`src/rtl/serial_subtractor.sv`:
```
// Bit-serial full subtractor: D = A - B - bin, one bit per clock, LSB first.
// Ports: clk, rst (sync, active-high), start/a/b/bin in; busy, done, d, bout out.
// Optional: define SERIAL_SUBTRACTOR_OVF_EN to add the registered signed-overflow output ovf.
module serial_subtractor #(
   parameter int WIDTH = 8,
   parameter int CNT_W = 4
) (
   input  logic             clk,
   input  logic             rst,
   input  logic             start,
   input  logic [WIDTH-1:0] a,
   input  logic [WIDTH-1:0] b,
   input  logic             bin,
   output logic             busy,
   output logic             done,
   output logic [WIDTH-1:0] d,
   output logic             bout
`ifdef SERIAL_SUBTRACTOR_OVF_EN
   ,
   output logic             ovf
`endif
);

   typedef enum logic [1:0] {
      IDLE,
      RUN,
      DONE
   } state_t;

   state_t           state;
   logic [WIDTH-1:0] a_sh;
   logic [WIDTH-1:0] b_sh;
   logic [WIDTH-1:0] r_sh;
   logic             br;
   logic [CNT_W-1:0] cnt;

   logic x;
   logic y;
   logic diff;
   logic brn;

   // single full-subtractor cell
   assign x    = a_sh[0];
   assign y    = b_sh[0];
   assign diff = x ^ y ^ br;
   assign brn  = (~x & y) | (~(x ^ y) & br);

   always_ff @(posedge clk) begin
      if (rst) begin
         state <= IDLE;
         a_sh  <= '0;
         b_sh  <= '0;
         r_sh  <= '0;
         br    <= 1'b0;
         cnt   <= '0;
         busy  <= 1'b0;
         done  <= 1'b0;
         d     <= '0;
         bout  <= 1'b0;
`ifdef SERIAL_SUBTRACTOR_OVF_EN
         ovf   <= 1'b0;
`endif
      end else begin
         done <= 1'b0;
         unique case (state)
            IDLE, DONE: begin
               if (start) begin
                  a_sh  <= a;
                  b_sh  <= b;
                  br    <= bin;
                  r_sh  <= '0;
                  cnt   <= '0;
                  busy  <= 1'b1;
                  state <= RUN;
               end else begin
                  state <= IDLE;
               end
            end
            RUN: begin
               a_sh <= a_sh >> 1;
               b_sh <= b_sh >> 1;
               br   <= brn;
               r_sh <= {diff, r_sh[WIDTH-1:1]};
               cnt  <= cnt + 1'b1;
               if (cnt == CNT_W'(WIDTH - 1)) begin
                  // last bit: publish the full result in one step
                  state <= DONE;
                  busy  <= 1'b0;
                  done  <= 1'b1;
                  d     <= {diff, r_sh[WIDTH-1:1]};
                  bout  <= brn;
`ifdef SERIAL_SUBTRACTOR_OVF_EN
                  // x/y are the operand MSBs here, diff is the result MSB
                  ovf   <= (x ^ y) & (diff ^ x);
`endif
               end
            end
            default: state <= IDLE;
         endcase
      end
   end

endmodule

```
`config.mk`:
```
export PLATFORM = asap7
export DESIGN_NAME = serial_subtractor
export DESIGN_NICKNAME = d
export VERILOG_FILES = /design/src/rtl/serial_subtractor.sv
export SDC_FILE = /design/constraint.sdc
export NUM_CORES = 1
export LEC_CHECK = 0
export CAP_MARGIN = 30
export CORE_UTILIZATION = 40
export CORNER = TC
export DETAILED_ROUTE_END_ITERATION = 10
export DONT_BUFFER_PORTS = 1
export PLACE_DENSITY = 0.65
export SLEW_MARGIN = 20
export SYNTH_ARGS = -nofsm -noshare
export SYNTH_HDL_FRONTEND = slang
export SYNTH_SLANG_ARGS = --single-unit
```
`constraint.sdc`:
```
# times in ps, capacitances in fF
create_clock -name clk -period 514 [get_ports clk]
set_input_delay 25.7 -clock clk [delete_from_list [all_inputs] [get_ports clk]]
set_output_delay 25.7 -clock clk [all_outputs]
set_load 0.5 [all_outputs]
```
==> results of run 1 <==
-- cell families (layout without fill, tap and decap cells) --
family / Yosys count / after routing / share of synthesized area (%)
compound gates: 81 / 81 / 33.2
fa+ha+maj: 1 / 1 / 0.725
buf+inv: 65 / 74 / 12.8
flops: 41 / 41 / 42.4
simple gates: 31 / 31 / 10.9
-- registers in the layout, summed over array words and instances, names as in the netlist --
signal	flops
state	2
bout	1
r_sh	7
done	1
busy	1
b_sh	8
br	1
d	8
cnt	4
a_sh	8
-- cells in the mapped netlist --
master                count  share of area (%)
DFFHQNx1_ASAP7_75t_R     41                 42
INVx1_ASAP7_75t_R        41                6.4
OA211x2_ASAP7_75t_R      36                 15
OA21x2_ASAP7_75t_R       26                9.4
BUFx2_ASAP7_75t_R        20                5.2
AO32x1_ASAP7_75t_R       16                6.6
AND3x1_ASAP7_75t_R       10                3.1
OR5x1_ASAP7_75t_R         9                3.7
AND2x2_ASAP7_75t_R        3               0.93
AND4x1_ASAP7_75t_R        2               0.72
INVx2_ASAP7_75t_R         2               0.41
NOR2x1_ASAP7_75t_R        2               0.62
OR3x1_ASAP7_75t_R         2               0.62
AND4x2_ASAP7_75t_R        1               0.41
AND5x1_ASAP7_75t_R        1               0.41
AO31x2_ASAP7_75t_R        1               0.83
AOI211x1_ASAP7_75t_R      1               0.62
BUFx3_ASAP7_75t_R         1               0.31
BUFx6f_ASAP7_75t_R        1               0.52
FAx1_ASAP7_75t_R          1               0.72
NAND2x1_ASAP7_75t_R       1               0.31
OA31x2_ASAP7_75t_R        1               0.78
-- cell type report --
| class | count | area (sq um) |
|---|---|---|
| Clock buffer | 7 | 0.919 |
| Tap cell | 60 | 1.75 |
| Clock inverter | 1 | 0.0729 |
| Multi-Input combinational cell | 113 | 12.6 |
| Timing Repair Buffer | 23 | 1.71 |
| Sequential cell | 41 | 12.0 |
| Fill cell | 341 | 36.4 |
| Inverter | 43 | 1.92 |
-- worst min-delay path by stage --
stage | end | slack (ps) | start
final | a_sh[7] | 2 | a[7]
after global routing | a_sh[7] | 0.5 | a[7]
after CTS | a_sh[7] | 0.9 | a[7]
after detailed placement | busy | 23 | rst
after global placement | busy | 23 | rst
after floorplan | busy | 21 | rst
-- worst min-delay path, cell delays in order --
cell and delay, ps:
AND3x1_ASAP7_75t_R 13, BUFx2_ASAP7_75t_R 17, OA21x2_ASAP7_75t_R 22
-- what timing repair did --
item                                    in CTS  in global routing
endpoints found under the hold margin       19                  0
setup buffers                                0                  0
hold buffers                                21                  0
endpoints found under the setup margin       0                  0
resized for setup                            0                  0
-- power by group --
| group | internal [mW] | switching [mW] |
|---|---|---|
| registers | 0.0983 | 0.00214 |
| logic | 0.0111 | 0.0116 |
| clock network | 0.0335 | 0.0329 |
| total | 0.143 | 0.0466 |
-- metal layers --
metal  wire length, um  share of wire [%]  track usage, %  vias up
M7                   0                  0               0        -
M6                   0                  0               0        0
M5                  13                2.6            1.90        0
M4                  52                 10            2.53       14
M3                 234                 46            10.8      122
M2                 207                 41            13.8     1091
M1                   -                  -               -      805
==> flow_summary.json, run 1 <==
{
  "status": "finished, final reports clean",
  "grt.total_usage_pct": 5.94,
  "placed_cells": 259,
  "crit_path_max_fanout": 29,
  "design.die.area_sq_um": 108,
  "yosysUniqueCellTypes": 22,
  "gp_routability_congestion": 0.499,
  "place_worst_setup_slack_ps": 192,
  "clkSlewWorstSetupHoldPaths_ps": 42,
  "layout.nets": 248,
  "totalPowerFinal_mw": 0.190,
  "timing.slew.headroom_pct": 52.6,
  "slew_violations": 0,
  "layout_min_cycle_time_ps": 329,
  "die_y_um": 10.4,
  "critPathKind": "reg -> reg",
  "route.detailed.drc": 0,
  "insertion_delay_ps": 56,
  "starting_density_of_the_core_pct": 41.8,
  "grt_start_max_net_pins": 41,
  "cp_cell_sequence": "BUFx3 > NAND2x1 > OA211x2 > OA31x2",
  "power-per-cell-area_nw_per_um2": 6130,
  "crit_path_start_kind": "flop",
  "fp-row-count": 30,
  "timing.clock.skew_ps": 5.79,
  "layout.cells.most_common": "DFFHQNx1_ASAP7_75t_R",
  "synth_area_per_inst_sq_um": 0.129,
  "timing.critical_path.max_delay_family": "flip-flops",
  "finalSetupTns_ps": 0,
  "tritoncts.num_buffers": 5,
  "timing.final.hold_violations": 0,
  "htree_num_levels": 2,
  "cp-end-kind": "flop",
  "cts_num_sinks": 41,
  "via_count": 2032,
  "worst-slew-pin-transition_ps": 152,
  "timing.final.crit_share_pct": 63.9,
  "cell_with_the_largest_stage_delay_on_the_worst_path": "DFFHQNx1_ASAP7_75t_R",
  "number_of_warning_messages_in_the_yosys_log": 1,
  "detailed_place_hpwl_um": 307,
  "mostFrequentLayoutCells": "41 x DFFHQNx1_ASAP7_75t_R, 40 x INVx1_ASAP7_75t_R, 36 x OA211x2_ASAP7_75t_R",
  "rr_endpoint": "cnt[1]",
  "unrepaired_setup_endpoints_after_global_routing": "false",
  "final_layout_size_suffix_gt1_share_pct": 44.7,
  "cts_max_path_buffers": 2,
  "total_leakage_power_nw": 27.6,
  "crit_arrival_ps": 373,
  "drt-total-wl_um": 507,
  "power.ir.vdd_worst_uv": 1950,
  "critical_path_buf_inv_count": 1,
  "postSynthCellCount": 219,
  "via_count_of_the_first_global_routing_pass": 1831,
  "floorplan.die.width_um": 10.4,
  "worstRegToRegCells": 4,
  "place.port_buffers": 0,
  "syn_area_sq_um": 28.2,
  "crit_required_ps": 558,
  "finish.instance_area_sq_um": 30.9,
  "drtAntennaViolNets": 0,
  "cp_num_cells": 4,
  "vias_per_cell": 7.06,
  "cap_viol_max_count": 0,
  "pin_count": 31,
  "syn-num-nets": 240,
  "worstHoldPathCells": 3,
  "setup.reg_to_reg.worst_slack_ps": 185,
  "timing.critical_path.slowest_cell_delay_ps": 95,
  "drt-wirelength-per-cell_um": 1.76,
  "detailedRoute.firstPassIterationCount": 3,
  "grt_first_pass_wirelength_um": 836,
  "drtIter0Drc": 64,
  "fin_hold_ws_ps": 1.58,
  "endpoint": "cnt[1]",
  "core_area_sq_um": 67.4,
  "final_util_pct": 45.9,
  "timing.hold.worst.class": "in -> reg",
  "synth-seq-area-share_pct": 42.4,
  "setup_viol_count_final": 0,
  "clock_tree.root_cell": "BUFx2_ASAP7_75t_R",
  "setup_slack_ps": 185,
  "maxClockFrequency_ghz": 3.04,
  "synth-seq-cells": 41,
  "cts_tree": "built",
  "detailed_place.area_sq_um": 28.4,
  "area_delta_synth_final_pct": 9.83,
  "timing.critical_path.from": "state[0]",
  "finalNonFillerCells": 288,
  "crit-reg2reg-launch": "state[0]",
  "gr-total-overflow": 0,
  "antenna-diode-count": 0
}
Note: power is estimated with default switching activity, not from simulation.
==> inputs of run 2 (changes only) <==
PLACE_DENSITY = 0.67   (was 0.65)
clock period = 280 ps   (was 514 ps; I/O delays follow)
==> run 2 against run 1 <==
  * Hold slack improved by 4.1 ps
  * Non-clock buffer count up 24
  * Register-to-register slack worse by 150 ps
  * Critical endpoint is now a_sh[7]
  * Largest cell class unchanged
==> flow_summary.json, run 2 (synthesis results as in run 1) <==
{
  "largestRegisters": "a_sh x8, b_sh x8, d x8",
  "grt_start_max_net_pins": 37,
  "timing.final.hold_violations": 0,
  "cell_with_the_largest_stage_delay_on_the_worst_path": "DFFHQNx1_ASAP7_75t_R",
  "drt-wirelength-per-cell_um": 1.75,
  "via_count": 2143,
  "fp-row-count": 30,
  "power.ir.vdd_worst_uv": 2050,
  "layout_min_cycle_time_ps": 247,
  "drtAntennaViolNets": 0,
  "worst-slew-pin-transition_ps": 116,
  "timing.slew.headroom_pct": 63.7,
  "tritoncts.num_buffers": 5,
  "setup.reg_to_reg.worst_slack_ps": 33,
  "timing.critical_path.max_delay_family": "buffers and inverters",
  "critPathKind": "reg -> reg",
  "route.detailed.drc": 0,
  "status": "finished, final reports clean",
  "total_leakage_power_nw": 29.4,
  "gp_routability_congestion": 0.508,
  "post-cts-setup-buffer-count": 0,
  "setup_viol_count_final": 0,
  "timing.final.crit_share_pct": 88.1,
  "unrepaired_setup_endpoints_after_global_routing": "false",
  "drt-total-wl_um": 545,
  "place_worst_setup_slack_ps": 50.0,
  "vias_per_cell": 6.87,
  "place.port_buffers": 0,
  "final_layout_size_suffix_gt1_share_pct": 49.6,
  "cap_viol_max_count": 0,
  "cp-end-kind": "flop",
  "crit_path_max_fanout": 25,
  "critical_path_buf_inv_count": 3,
  "detailedRoute.firstPassIterationCount": 4,
  "htree_num_levels": 2,
  "power-per-cell-area_nw_per_um2": 9800,
  "maxClockFrequency_ghz": 4.05,
  "insertion_delay_ps": 53,
  "antenna-diode-count": 0,
  "crit_required_ps": 324,
  "final_util_pct": 48.2,
  "layout.cells.most_common": "BUFx2_ASAP7_75t_R",
  "cts_num_sinks": 41,
  "setup_slack_ps": 33.2,
  "cp_cell_sequence": "BUFx6f > NAND2x1 > BUFx3 > OA211x2 > OA21x2 > BUFx2",
  "detailed_place.area_sq_um": 29.0,
  "cts_tree": "built",
  "crit_path_start_kind": "flop",
  "finalSetupTns_ps": 0,
  "area_delta_synth_final_pct": 15.3,
  "grt_first_pass_wirelength_um": 880,
  "pin_count": 31,
  "gr-total-overflow": 0,
  "design.die.area_sq_um": 108,
  "timing.critical_path.slowest_cell_delay_ps": 70,
  "crit_arrival_ps": 290,
  "timing.clock.skew_ps": 4.78,
  "grt.total_usage_pct": 6.23,
  "finish.instance_area_sq_um": 32.5,
  "timing.hold.worst.class": "in -> reg",
  "drtIter0Drc": 68,
  "via_count_of_the_first_global_routing_pass": 1972,
  "starting_density_of_the_core_pct": 41.8,
  "placed_cells": 265,
  "cts_max_path_buffers": 2,
  "layout.nets": 272,
  "clkSlewWorstSetupHoldPaths_ps": 37,
  "floorplan.die.width_um": 10.4,
  "mostFrequentLayoutCells": "47 x BUFx2_ASAP7_75t_R, 41 x INVx1_ASAP7_75t_R, 41 x DFFHQNx1_ASAP7_75t_R",
  "finalNonFillerCells": 312,
  "die_y_um": 10.4,
  "slew_violations": 0,
  "fillers": 334,
  "core_area_sq_um": 67.4,
  "clock_tree.root_cell": "BUFx2_ASAP7_75t_R",
  "detailed_place_hpwl_um": 328
}
## run 2: cell types whose count changed in the layout (fill, tap and decap cells not counted), sizes merged
cell  change
BUF      +25
INV       -1
## run 2: final cells by class
| cell class | instances | area [sq um] | share of cell area (%) |
|---|---|---|---|
| Inverter | 43 | 1.91 | 5.88 |
| Sequential cell | 41 | 12.0 | 36.8 |
| Multi-Input combinational cell | 113 | 12.6 | 38.8 |
| Timing Repair Buffer | 47 | 3.66 | 11.3 |
| Tap cell | 60 | 1.75 | 5.39 |
| Clock buffer | 8 | 0.583 | 1.80 |
## run 2: per-stage QoR
step           power [mW]  hold slack, ps
2_1_floorplan       0.228            9.69
3_3_place_gp        0.231            10.4
3_5_place_dp        0.231            10.3
4_1_cts             0.319            3.64
5_1_grt             0.326            3.19
6_report            0.318            5.72
## run 2: power breakdown
| group | internal [mW] | switching, mW |
|---|---|---|
| clock network | 0.0287 | 0.0541 |
| logic | 0.0274 | 0.0243 |
| registers | 0.181 | 0.00299 |
## run 2: worst register-to-register path: stages (launching register included)
cell and delay (ps):
DFFHQNx1_ASAP7_75t_R 70, BUFx6f_ASAP7_75t_R 33, NAND2x1_ASAP7_75t_R 29, BUFx3_ASAP7_75t_R 33
OA211x2_ASAP7_75t_R 34, OA21x2_ASAP7_75t_R 21, BUFx2_ASAP7_75t_R 17
## run 2: repair_timing
action                    in CTS  in global routing
hold buffers                  39                  0
hold endpoints to repair      21                  0
gates resized for setup        0                  0
## run 2: routing by layer
layer	wire, um	vias to the layer above	GRT usage, %
M2	205	1154	13.3
M6	0	0	0
M1	-	853	-
M5	16	0	1.90
M3	275	114	12.5
M7	0	-	0
M4	48	22	2.53
## run 2: path summary, 6_finish.rpt
check | from | end | depth (start not counted)
worst max-delay path | state[0] | a_sh[7] | 6
worst min-delay path | rst | cnt[3] | 4
worst max register to register | state[0] | a_sh[7] | 6
worst min register to register | busy | busy | 2
==> inputs of run 3 (changes only) <==
BUFFER_PORTS_ARGS = -buffer_cell BUFx2_ASAP7_75t_R   (was not set)
DONT_BUFFER_PORTS = not set   (was 1)
PLACE_DENSITY = 0.65   (was 0.67)
==> run 3 against run 2 <==
  * Sequential power about the same
  * Maximum frequency decreased by 1.2%
  * Final area increased by 2.8%
  * Largest cell class unchanged
  * Hold slack improved by 2.0 ps
  * Register-to-register slack got worse by 3 ps
  * Via count increased by 2.8%
  * Global-route usage increased by 0.11 points
==> flow_summary.json, run 3 (synthesis results as in run 1) <==
{
  "place.port_buffers": 30,
  "setup_viol_count_final": 0,
  "final_util_pct": 49.5,
  "unrepaired_setup_endpoints_after_global_routing": "false",
  "pin_count": 31,
  "gp_routability_congestion": 0.513,
  "final_layout_size_suffix_gt1_share_pct": 51.9,
  "rr_endpoint": "a_sh[0]",
  "crit_path_max_fanout": 32,
  "fp-row-count": 30,
  "crit_path_start_kind": "flop",
  "via_count_of_the_first_global_routing_pass": 2022,
  "setup.reg_to_reg.worst_slack_ps": 30,
  "crit_arrival_ps": 293,
  "critPathKind": "reg -> reg",
  "floorplan.die.width_um": 10.4,
  "detailed_place_hpwl_um": 338,
  "layout.nets": 284,
  "status": "finished, final reports clean",
  "worstRegToRegCells": 4,
  "core_area_sq_um": 67.4,
  "drtIter0Drc": 63,
  "route.detailed.drc": 0,
  "gr-total-overflow": 0,
  "timing.final.hold_violations": 0,
  "fillers": 355,
  "largestRegisters": "a_sh x8, b_sh x8, d x8",
  "clkSlewWorstSetupHoldPaths_ps": 38,
  "maxClockFrequency_ghz": 4.00,
  "mostFrequentLayoutCells": "58 x BUFx2_ASAP7_75t_R, 41 x INVx1_ASAP7_75t_R, 41 x DFFHQNx1_ASAP7_75t_R",
  "drt-wirelength-per-cell_um": 1.66,
  "drtAntennaViolNets": 0,
  "detailedRoute.firstPassIterationCount": 3,
  "route.layer.m2.wl_um": 219,
  "cts_num_sinks": 41,
  "vias_per_cell": 6.80,
  "total_leakage_power_nw": 30.6,
  "finalNonFillerCells": 324,
  "grt.total_usage_pct": 6.34,
  "htree_num_levels": 2,
  "finalSetupTns_ps": 0,
  "top_signal_layer_used": "M5",
  "cell_with_the_largest_stage_delay_on_the_worst_path": "DFFHQNx1_ASAP7_75t_R",
  "cp-end-kind": "flop",
  "finish.instance_area_sq_um": 33.4,
  "cts_tree": "built",
  "power.ir.vdd_worst_uv": 2000,
  "via_count": 2202,
  "cap_viol_max_count": 0,
  "die_y_um": 10.4,
  "design.die.area_sq_um": 108,
  "crit_required_ps": 323,
  "detailed_place.area_sq_um": 31.1,
  "timing.critical_path.slowest_cell_delay_ps": 74,
  "hold_crit_endpoint": "cnt[3]",
  "m4RoutedLength_um": 52,
  "clock_tree.root_cell": "BUFx2_ASAP7_75t_R",
  "power-per-cell-area_nw_per_um2": 9620,
  "placed_cells": 294,
  "slew_violations": 0,
  "timing.slew.headroom_pct": 54.9,
  "worst_hold_startpoint": "rst",
  "timing.final.crit_share_pct": 89.2,
  "timing.hold.worst.class": "in -> reg",
  "layout_min_cycle_time_ps": 250,
  "cts_max_path_buffers": 2,
  "timing.clock.skew_ps": 4.80,
  "starting_density_of_the_core_pct": 41.8,
  "insertion_delay_ps": 54,
  "layout.cells.most_common": "BUFx2_ASAP7_75t_R",
  "area_delta_synth_final_pct": 18.5,
  "grt_first_pass_wirelength_um": 898,
  "drt-total-wl_um": 539,
  "totalPowerFinal_mw": 0.321,
  "worstHoldPathCells": 4,
  "worst-slew-pin-transition_ps": 144,
  "wl_m3_um": 249,
  "tritoncts.num_buffers": 5,
  "crit-reg2reg-launch": "state[0]",
  "cp_cell_sequence": "BUFx3 > AND2x2 > AO32x1 > OA21x2",
  "grt_start_max_net_pins": 37,
  "antenna-diode-count": 0
}
## run 3: worst max-delay path by stage
stage / start / end / slack [ps] / depth (start not counted)
global placement: state[1] / d[2] / 40 / 3
floorplan: state[0] / bout / 67 / 4
finish: state[0] / a_sh[0] / 30 / 4
CTS: state[1] / d[7] / 33 / 3
detailed placement: state[1] / d[0] / 37 / 3
global route: state[1] / d[7] / 22 / 3
## run 3: where the power goes
part | internal (mW) | switching, mW
Sequential | 0.181 | 0.00313
Clock | 0.0297 | 0.0572
Combinational | 0.0262 | 0.0242
## run 3: per-layer routing
metal,vias up,global-route usage (%)
M7,-,0
M6,0,0
M5,0,2.44
M4,16,2.53
M3,120,11.6
M2,1189,14.4
M1,877,-
## run 3: per-stage QoR
step / hold WS [ps] / worst slack, ps
4_1_cts: 6.19 / 33.2
2_1_floorplan: 9.69 / 67.4
6_report: 7.72 / 30.2
5_1_grt: 6.04 / 22.5
3_3_place_gp: 33.6 / 39.9
3_5_place_dp: 32.4 / 37.1
## run 3: layout make-up
type	instances	area, sq um	area share, %
Clock buffer	7	0.554	1.66
Inverter	43	1.91	5.72
Clock inverter	1	0.0729	0.218
Timing Repair Buffer	59	4.52	13.5
Sequential cell	41	12.0	35.8
Tap cell	60	1.75	5.24
Multi-Input combinational cell	113	12.6	37.8
## run 3: critical path: cells and delay by family (launching register included)
family                 cells  cell delay [ps]
AO/OA/AOI/OAI              2               54
AND/OR/NAND/NOR            1               50
flip-flops                 1               74
buffers and inverters      1               49
## run 3: timing repair
action	4_1_cts	5_1_grt
setup buffers	0	0
endpoints found under the hold margin	19	0
resized for setup	0	0
hold buffers	22	0
endpoints found under the setup margin	0	0
